### config.mk
export PLATFORM = asap7
export DESIGN_NAME = mux_arb
export DESIGN_NICKNAME = d
export VERILOG_FILES = /design/src/rtl/mux_arb_pkg.sv /design/src/rtl/mux_arb_picker.sv /design/src/rtl/mux_arb.sv
export SDC_FILE = /design/constraint.sdc
export NUM_CORES = 1
export LEC_CHECK = 0
export BUFFER_PORTS_ARGS = -buffer_cell BUFx2_ASAP7_75t_R
export CORE_MARGIN = 2
export CORE_UTILIZATION = 43
export CORNER = TC
export CTS_BUF_LIST = BUFx16f_ASAP7_75t_R
export CTS_CLUSTER_DIAMETER = 8
export DETAILED_ROUTE_END_ITERATION = 8
export GPL_TIMING_DRIVEN = 0
export PLACE_DENSITY = 0.72
export SKIP_LAST_GASP = 1
export SLEW_MARGIN = 20
export SYNTH_ARGS = -nofsm -noshare
export SYNTH_HDL_FRONTEND = slang
export SYNTH_SLANG_ARGS = --single-unit
### constraint.sdc
# times in ps, capacitances in fF
create_clock -name clock -period 220 [get_ports clock]
set_input_delay 44 -clock clock [delete_from_list [all_inputs] [get_ports clock]]
set_output_delay 44 -clock clock [all_outputs]
set_load 2 [all_outputs]
### src/rtl/mux_arb_pkg.sv
// mux_arb_pkg: shared types and constants for the N-channel registered
// data selector (mux_arb) and its combinational winner picker.
// Optional build macro used by mux_arb: MUX_ARB_SVA_EN (embedded assertions).

package mux_arb_pkg;

    // Arbitration mode, driven directly from the rr_mode input bit.
    typedef enum logic {
        MODE_FIXED = 1'b0,
        MODE_RR    = 1'b1
    } mux_mode_e;

    // Reset value shared by rr_ptr and op_idx.
    localparam int unsigned IDX_RST = 0;

endpackage

### src/rtl/mux_arb_picker.sv
// mux_arb_picker: purely combinational winner selection.
// Fixed mode picks the lowest requesting index; round-robin mode scans
// upward from rr_ptr and wraps from N-1 back to 0.

module mux_arb_picker
    import mux_arb_pkg::*;
#(
    parameter int N    = 3,
    parameter int IDXW = 2
) (
    input  logic [N-1:0]    sel,
    input  logic [IDXW-1:0] rr_ptr,
    input  mux_mode_e       mode,
    output logic [IDXW-1:0] w,
    output logic            any_req
);

    logic found;

    // Scan requests from the mode-dependent start index; first hit wins.
    always_comb begin
        int base;
        int j;
        w       = '0;
        any_req = |sel;
        found   = 1'b0;
        base    = 0;
        j       = 0;
        if (mode == MODE_RR && int'(rr_ptr) < N) begin
            base = int'(rr_ptr);
        end
        for (int k = 0; k < N; k++) begin
            j = base + k;
            if (j >= N) begin
                j = j - N;
            end
            if (!found && sel[j]) begin
                w     = IDXW'(j);
                found = 1'b1;
            end
        end
    end

endmodule

### src/rtl/mux_arb.sv
// mux_arb: N-channel registered data selector with fixed-priority or
// round-robin arbitration and a valid/ready output handshake.
// A new value is loaded whenever the output register is empty or being
// consumed on the same edge, so back-to-back transfers run at full rate.
// Build macro: MUX_ARB_SVA_EN compiles in embedded assertions; behaviour
// is identical with or without it.

module mux_arb
    import mux_arb_pkg::*;
#(
    parameter int N = 3,
    parameter int W = 4
) (
    input  logic                              clock,
    input  logic                              reset,
    input  logic [N-1:0][W-1:0]               ip,
    input  logic [N-1:0]                      sel,
    input  logic                              rr_mode,
    input  logic                              out_ready,
    output logic [W-1:0]                      mux_op,
    output logic                              op_valid,
    output logic [((N > 1) ? $clog2(N) : 1)-1:0] op_idx
);

    localparam int IDXW = (N > 1) ? $clog2(N) : 1;

    mux_mode_e       mode;
    logic            accept;
    logic            any_req;
    logic [IDXW-1:0] w;
    logic [IDXW-1:0] rr_ptr;
    logic [IDXW-1:0] ptr_nxt;

    assign mode   = mux_mode_e'(rr_mode);
    assign accept = !op_valid || out_ready;

    // Pointer moves just past the winner, wrapping at the last channel.
    assign ptr_nxt = (w == IDXW'(N - 1)) ? '0 : (w + IDXW'(1));

    mux_arb_picker #(
        .N    (N),
        .IDXW (IDXW)
    ) u_picker (
        .sel     (sel),
        .rr_ptr  (rr_ptr),
        .mode    (mode),
        .w       (w),
        .any_req (any_req)
    );

    // Output register, handshake and round-robin pointer; all hold on stall.
    always_ff @(posedge clock or posedge reset) begin
        if (reset) begin
            mux_op   <= '0;
            op_valid <= 1'b0;
            op_idx   <= IDXW'(IDX_RST);
            rr_ptr   <= IDXW'(IDX_RST);
        end else if (accept) begin
            if (any_req) begin
                mux_op   <= ip[w];
                op_idx   <= w;
                op_valid <= 1'b1;
                if (mode == MODE_RR) begin
                    rr_ptr <= ptr_nxt;
                end
            end else begin
                op_valid <= 1'b0;
            end
        end
    end

`ifdef MUX_ARB_SVA_EN
    logic [IDXW-1:0] low_idx;

    // Lowest requesting channel, found with a separate downward scan of sel.
    always_comb begin
        low_idx = '0;
        for (int i = N - 1; i >= 0; i--) begin
            if (sel[i]) begin
                low_idx = IDXW'(i);
            end
        end
    end

    a_fixed_prio: assert property (@(posedge clock) disable iff (reset)
        (accept && (|sel) && mode == MODE_FIXED) |=> (mux_op == $past(ip[low_idx])))
        else $error("mux_arb: fixed-priority winner data mismatch");

    a_latency: assert property (@(posedge clock) disable iff (reset)
        (accept && (|sel)) |=> (op_valid && op_idx == $past(w)))
        else $error("mux_arb: grant not registered one cycle later");

    a_stall_stable: assert property (@(posedge clock) disable iff (reset)
        (op_valid && !out_ready) |=> ($stable(mux_op) && $stable(op_idx) && $stable(op_valid)))
        else $error("mux_arb: outputs changed while stalled");

    a_idx_range: assert property (@(posedge clock) disable iff (reset)
        (int'(op_idx) < N))
        else $error("mux_arb: op_idx out of range");

    a_valid_fall: assert property (@(posedge clock) disable iff (reset)
        $fell(op_valid) |-> $past(accept && sel == '0))
        else $error("mux_arb: op_valid fell without an empty accept");
`else
    // Assertions not compiled in this build.
`endif

endmodule

=== Word level (Yosys, flattened, before mapping) ===
Index checks and enable logic that the tools add are counted.

* $add $sub $neg: 6
* Magnitude comparators: 8
* Eq/ne operators: 1
* Multiplexer cells: 22
* Reduce and logical (&&, ||, !) cells: 10

{| class="wikitable"
|+ Operator list
! kind !! number
|-
| $ge A32 B3 Y1 const B || 3
|-
| $lt A32 B4 Y1 const B || 3
|-
| $mux W32 || 3
|-
| $sub A32 B3 Y32 const B || 3
|-
| $add A32 B2 Y32 const B || 1
|-
| $add A32 B3 Y32 const B || 1
|-
| $mux W2 || 5
|-
| $mux W1 || 9
|-
| $bmux W4 S2 || 1
|-
| $bmux W1 S2 || 3
|-
| $mux W4 || 1
|-
| $logic_and A1 B1 Y1 || 3
|-
| $logic_not A1 Y1 || 3
|-
| $lt A2 B3 Y1 const B || 1
|-
| $reduce_and A3 Y1 || 1
|-
| $reduce_or A3 Y1 || 1
|-
| $add A2 B1 Y2 const B || 1
|-
| $eq A2 B2 Y1 const B || 1
|-
| $lt A2 B2 Y1 const B || 1
|-
| $reduce_and A2 Y1 || 1
|-
| $logic_or A1 B1 Y1 || 1
|}

* Bits in registers: 9
* Input port bits: 19
* Output and inout bits: 7
* Logic and storage cells: 51

=== Longest topological paths before layout ===
Gate-level depths: netlist of run 1.

* Depth in word-level cells: 17
* Gate-level depth with buffers: 6
* Depth with buffers taken out: 5

=== Modules after synthesis ===
Synthesis of run 1 repeated with hierarchy kept, for this count alone.

* Cell total of the unflattened synthesis: 66
* Area total of the unflattened synthesis: 8.267 µm²

{| class="wikitable"
|+ Modules (own cells, without submodules)
! module !! times used !! cells an instance !! area an instance (µm²) !! sequential area each (µm²)
|-
| mux_arb || 1 || 54 || 7.217 || 3.412
|-
| mux_arb_picker || 1 || 12 || 1.050 || 0.000
|}

=== Worst setup path after synthesis of run 1 ===
OpenSTA, ideal clock, no wires.

* Kind: register to register
* From: register rr_ptr[1]
* To: register mux_op[0]
* Library setup time: 28.5 ps
* Data arrival time: 202.3 ps
* Required time: 191.5 ps
* Setup slack: -10.8 ps
* Cell stages (with the launch flop): 7
* Buffers on the path: 1
* Clock period less this slack: 230.8 ps
* Cells stage by stage: DFFASRHQNx1 INVx1 OR5x1 AND3x2 BUFx6f OA211x2 OAI22x1

* Word-level cells in the longest chain between the ends: 17
* Elaborated cells on any way between the ends: 34

{| class="wikitable"
|+ Ends and longest elaborated chain
! element !! line !! source
|-
| start, declared || mux_arb.sv:31 || <nowiki>logic [IDXW-1:0] rr_ptr;</nowiki>
|-
| start signal, assigned || mux_arb.sv:57 || <nowiki>rr_ptr <= IDXW'(IDX_RST);</nowiki>
|-
| start signal, assigned || mux_arb.sv:64 || <nowiki>rr_ptr <= ptr_nxt;</nowiki>
|-
| $lt A2 B2 Y1 || mux_arb_picker.sv:29 || <nowiki>if (mode == MODE_RR && int'(rr_ptr) < N) begin</nowiki>
|-
| $logic_and A1 B1 Y1 || mux_arb_picker.sv:29 ||
|-
| $mux W2 * || mux_arb_picker.sv:29 ||
|-
| parallel branches: the longest is 11 deep, another holds $add A32 B2 Y32 || - ||
|-
| $mux W2 * || mux_arb_picker.sv:37 || <nowiki>if (!found && sel[j]) begin</nowiki>
|-
| $bmux W4 S2 * || mux_arb.sv:60 || <nowiki>mux_op <= ip[w];</nowiki>
|-
| $mux W4 (not written as such) * || mux_arb.sv:60 ||
|-
| end signal, assigned || mux_arb.sv:60 ||
|-
| end, declared || mux_arb.sv:20 || <nowiki>output logic [W-1:0] mux_op,</nowiki>
|}

Every way passes the cells marked *. The select of a mux whose other input is x is not followed.
A chain may end at the register's enable or synchronous reset.

=== Final worst setup path of run 1 ===
* From: register rr_ptr[1]
* To: register mux_op[1]

The elaborated chain is that of the path after synthesis.

==> results of run 1 <==
[synth_stat cells (all sizes together)]
cell type,number
DFFASRHQN,9
NOR3,1
OR4,5
AO22,1
OR5,1
AOI21,1
OA211,4
TIEHI,1
AO21,2
OR3,2
OAI21,4
OAI22,4
OA21,4
NAND2,2
INV,22
BUF,3
AND3,2
NOR2,2
[logic make-up (layout without fill, tap and decap cells)]
logic type,after synthesis,count (layout),share of synthesized area [%]
compound gates,20,20,27.3
buf+inv,25,59,14.9
flops,9,9,39.7
other cells,1,9,0.509
simple gates,15,15,17.5
[layer usage]
metal	GRT usage [%]	wire length [µm]
M7	0	0
M6	0	0
M5	2.69	18
M4	1.59	16
M3	6.50	96
M2	6.64	78
[timing repair]
item                       4_1_cts  5_1_grt
setup endpoints to repair        5        6
resized for setup                0        1
pin swaps                        7        1
setup buffers                    1        5
[registers in the layout, indices dropped and copies added, names as in the netlist]
register and count:
mux_op 4, op_idx 2, rr_ptr 2, op_valid 1
[placed cells by master (no fill, tap or decap)]
cell and instances:
NOR3x1 1, AND3x1 1, OR3x1 2, OAI22x1 4, INVx1 22, OA21x2 4
OR5x1 1, NOR2x1 2, AND3x4 1, INVx2 1, AOI21x1 1, BUFx16f 3
AO21x1 2, BUFx3 7, TIEHIx1 9, AO22x1 1, NAND2x1 2, DFFASRHQNx1 9
OR4x1 5, OA211x2 4, BUFx2 26, OAI21x1 4
[worst reg2reg max path, stage by stage, from the launching register on]
cell	delay, ps
DFFASRHQNx1	63
INVx1	16
OR5x1	42
AND3x4	35
OA211x2	42
OAI22x1	15
[final timing paths]
path	end	slack, ps	cells after the start	start
max in group asynchronous	mux_op[1]$_DFFE_PP0P_	176	2	reset
setup / recovery	mux_op[1]$_DFFE_PP0P_	-15	5	rr_ptr[1]$_DFFE_PP0P_
hold / removal	op_valid$_DFFE_PP0P_	27	2	reset
hold reg to reg	mux_op[0]$_DFFE_PP0P_	58	1	mux_op[0]$_DFFE_PP0P_
min in group clock	mux_op[3]$_DFFE_PP0P_	34	3	ip[11]
setup reg to reg	mux_op[1]$_DFFE_PP0P_	-15	5	rr_ptr[1]$_DFFE_PP0P_
[final cells by class]
cell class	instances	area, µm²
buffer	2	0.160
clock buffer	3	0.962
clock inverter	1	0.0437
fill	112	4.59
inverter	22	0.977
multi-input combinational	35	3.95
sequential	9	3.41
tap	30	0.875
tie	9	0.394
timing repair buffer	31	2.35
[power by group]
part | internal [mW] | total (mW) | switching [mW]
logic | 0.0309 | 0.0611 | 0.0302
clock network | 0.0948 | 0.120 | 0.0256
registers | 0.0514 | 0.0577 | 0.00636
==> impl_metrics.json, run 1 <==
{
  "maxCapViolations": 0,
  "drtIter0Drc": 21,
  "violations": "setup timing",
  "syn2layout_area_growth_pct": 52.8,
  "min_period_ps": 235,
  "status": "finished with violations",
  "synth_top_area_share_pct": 39.7,
  "cp_cell_sequence": "INVx1 -> OR5x1 -> AND3x4 -> OA211x2 -> OAI22x1",
  "dieArea_um2": 71.7,
  "p_leak_nw": 9.33,
  "dp.cells": 133,
  "coreArea_um2": 17.7,
  "fin_nets": 132,
  "max_slew.worst_pin.slew_ps": 77.1,
  "hold_buffers": 0,
  "avgSynthCellArea_um2": 0.123,
  "place.gp.congestion": 0.496,
  "fin_hold_ws_ps": 27.2,
  "min_period_over_period_pct": 107,
  "overflow": 0,
  "cts_max_path_buffers": 2,
  "vias": 746,
  "grtUsageTotal_pct": 3.52,
  "grt_max_degree": 11,
  "cts.clk_slew.worst_paths_ps": 8,
  "timing.fmax_ghz": 4.25,
  "syn_inst": 70,
  "synth-warning-count": 1,
  "die_w_um": 8.47,
  "start_util_pct": 48.5,
  "cp.arrival_ps": 247,
  "diodes": 0,
  "cp-start-kind": "flop",
  "io_buffers": 25,
  "wl_per_cell_um": 1.47,
  "path_max_fanout": 10,
  "cts.sinks": 9,
  "worst_slack_ps": -15.4,
  "slew_headroom_pct": 75.9,
  "place_area_um2": 11.6,
  "rows": 15,
  "hpwlAfterDp_um": 167,
  "synth_seq_cells": 9,
  "drtPass1Iterations": 2,
  "clkLatencyLatePin_ps": 34,
  "worstSetupEndpointType": "flop",
  "chipHeight_um": 8.47,
  "wirelength_um": 209,
  "postLayoutCellArea_um2": 13.1,
  "cts_buffers": 3,
  "grt_pass1_vias": 704,
  "htree_levels": 1,
  "power_mw": 0.239,
  "hold_violations": 0,
  "critical_path_class": "flop to flop",
  "skew_ps": 0.892,
  "synthDistinctLibCells": 22,
  "pin_count": 26,
  "grt_pass1_wl_um": 315,
  "drt_drc_violations_left": 0,
  "synthesis.area_um2": 8.59,
  "peakVddDrop_v": 0.00957,
  "slew_violations": 0,
  "rsz0062_at_grt": "true",
  "cts_tree": "done",
  "dpl_worst_slack_ps": -21.4,
  "min_path_type": "primary input to async pin",
  "antenna_left": 0,
  "setup_viol": 5,
  "final_util_pct": 74.1,
  "path_delay_family": "simple AND/OR/NAND/NOR gates",
  "synth_top_area_cell": "DFFASRHQNx1",
  "drive_above_1_share_pct": 41.1,
  "viasPerCell": 5.25,
  "yosys-top-cells-area": "DFFASRHQNx1 (40%), INVx1 (11%), OAI22x1 (6.8%)",
  "power_density_mw_per_mm2": 18200,
  "max_stage_delay_ps": 63,
  "fin_cells": 142,
  "tns_ps": -65.8,
  "cts_root_buffer": "BUFx16f",
  "crit_required_ps": 232,
  "path_buf_inv": 1,
  "ys_seq_area_share_pct": 39.7,
  "slowest_stage": "DFFASRHQNx1"
}
Note: power is estimated with default switching activity, not from simulation.
==> inputs of run 2 (changes only) <==
PLACE_DENSITY = 0.75   (was 0.72)
==> run 2 against run 1 <==
  * Non-clock buffer count shrank 3
  * The run still ends with setup timing unresolved
  * Global-route usage rose by 0.16 points
  * Critical endpoint is now mux_op[0]$_DFFE_PP0P_
  * Routed wire length shrank 2.4%
  * Total power decreased by 1.6%
  * Via count rose by 0.54%
  * Setup slack lost 1.3 ps
  * Clock power barely moved
  * Largest cell class unchanged
==> impl_metrics.json, run 2 (synthesis results as in run 1) <==
{
  "chipHeight_um": 8.47,
  "grtUsageTotal_pct": 3.69,
  "coreArea_um2": 17.7,
  "slew_violations": 0,
  "dieArea_um2": 71.7,
  "die_w_um": 8.47,
  "cts_tree": "done",
  "intPower_mw": 0.175,
  "diodes": 0,
  "min_period_over_period_pct": 108,
  "cp.arrival_ps": 249,
  "fin_nets": 129,
  "regMostFlops": "mux_op",
  "reg_top3": "mux_op: 4 flops, op_idx: 2 flops, rr_ptr: 2 flops",
  "vias": 750,
  "p_switching_mw": 0.0605,
  "worstSetupEndpointType": "flop",
  "peakVddDrop_v": 0.00696,
  "rsz0062_at_grt": "true",
  "syn2layout_area_growth_pct": 49.7,
  "min_path_type": "primary input to async pin",
  "min_period_ps": 237,
  "overflow": 0,
  "power_density_mw_per_mm2": 18300,
  "viasPerCell": 5.40,
  "status": "finished with violations",
  "cts.sinks": 9,
  "maxCapViolations": 0,
  "cts_max_path_buffers": 2,
  "switching_share_pct": 25.7,
  "pin_count": 26,
  "crit_required_ps": 232,
  "cts.clk_slew.worst_paths_ps": 8,
  "final_util_pct": 72.6,
  "final_cell_mix": "BUFx2 (26), INVx1 (22), DFFASRHQNx1 (9), TIEHIx1 (9), OR4x1 (5)",
  "r2r_cells": 5,
  "htree_levels": 1,
  "timing.fmax_ghz": 4.22,
  "max_slew.worst_pin.slew_ps": 73.3,
  "largest_reg_flops": 4,
  "grt_pass1_vias": 691,
  "violations": "setup timing",
  "cts_buffers": 3,
  "skew_ps": 1.06,
  "dpl_worst_slack_ps": -21.3,
  "cp-start-kind": "flop",
  "final_common_cell": "BUFx2",
  "place.gp.congestion": 0.499,
  "rows": 15,
  "wirelength_um": 204,
  "path_max_fanout": 5,
  "tns_ps": -67.9,
  "clock_power_share_pct": 50.7,
  "p_seq_share_pct": 24.5,
  "antenna_left": 0,
  "grt_pass1_wl_um": 321,
  "wl_per_cell_um": 1.47,
  "drive_above_1_share_pct": 39.4,
  "setup_viol": 6,
  "grt_max_degree": 11,
  "p_leak_nw": 8.93,
  "critical_path_class": "flop to flop",
  "slew_headroom_pct": 77.1,
  "start_util_pct": 48.5,
  "drt_drc_violations_left": 0,
  "drtIter0Drc": 20,
  "worst_slack_ps": -16.8,
  "cts_root_buffer": "BUFx16f",
  "pwr-share-comb_pct": 24.7,
  "drtPass1Iterations": 2,
  "clkLatencyLatePin_ps": 35,
  "hold_violations": 0,
  "io_buffers": 25,
  "hpwlAfterDp_um": 171
}
run 2: changes by cell type in the layout (fill, tap and decap cells not counted), sizes merged:
| cell | previous run | this run |
|---|---|---|
| BUF | 36 | 33 |
run 2: worst paths after layout:
| check | start | endpoint | slack [ps] |
|---|---|---|---|
| min in group clock | ip[10] | mux_op[2]$_DFFE_PP0P_ | 34 |
| hold reg to reg | mux_op[3]$_DFFE_PP0P_ | mux_op[3]$_DFFE_PP0P_ | 57 |
| setup reg to reg | rr_ptr[0]$_DFFE_PP0P_ | mux_op[0]$_DFFE_PP0P_ | -17 |
| hold / removal | reset | op_idx[0]$_DFFE_PP0P_ | 26 |
| max in group asynchronous | reset | rr_ptr[0]$_DFFE_PP0P_ | 178 |
| setup / recovery | rr_ptr[0]$_DFFE_PP0P_ | mux_op[0]$_DFFE_PP0P_ | -17 |
run 2: worst max-delay path, stage by stage (launching register included):
cell and delay [ps]:
DFFASRHQNx1 68, AND3x1 24, OA21x2 30, OR4x1 38, OA211x2 37, OAI22x1 16
run 2: area by class of cell:
type                    instances  area [µm²]
fillers                       117        4.86
multi-input cells              35        3.95
flip-flops and latches          9        3.41
repair buffers                 28        2.08
inverters                      22       0.977
clock buffers                   3       0.962
well taps                      30       0.875
tie cells                       9       0.394
plain buffers                   2       0.160
clock inverters                 1      0.0437
run 2: per-stage QoR:
stage / area [µm²] / power [mW] / hold slack (ps) / cells
after floorplan: 8.94 / 0.0970 / 41.6 / 78
after global placement: 11.6 / 0.114 / 56.9 / 133
after detailed placement: 11.6 / 0.114 / 57.3 / 133
after CTS: 12.6 / 0.234 / 25.9 / 137
after global routing: 12.9 / 0.242 / 26.1 / 139
final: 12.9 / 0.235 / 25.6 / 139
run 2: what timing repair did:
item / in CTS / in global routing
setup buffers: 1 / 2
gates cloned: 0 / 0
setup endpoints to repair: 5 / 5
hold buffers: 0 / 0
gates resized for setup: 0 / 1
pin swaps: 6 / 0
run 2: power groups by stage:
stage / sequential [mW] / combinational [mW] / clock [mW]
after CTS: 0.0577 / 0.0563 / 0.120
final: 0.0577 / 0.0582 / 0.119
after global routing: 0.0583 / 0.0612 / 0.123
after detailed placement: 0.0584 / 0.0560 / 0
after floorplan: 0.0574 / 0.0396 / 0
after global placement: 0.0583 / 0.0554 / 0
run 2: metal layers:
layer | wire [µm] | vias to the layer above | GRT usage [%]
M1 | - | 299 | -
M3 | 93 | 42 | 6.73
M6 | 0 | 0 | 0
M2 | 70 | 390 | 6.68
M5 | 22 | 0 | 3.35
M7 | 0 | - | 0
M4 | 18 | 19 | 1.54
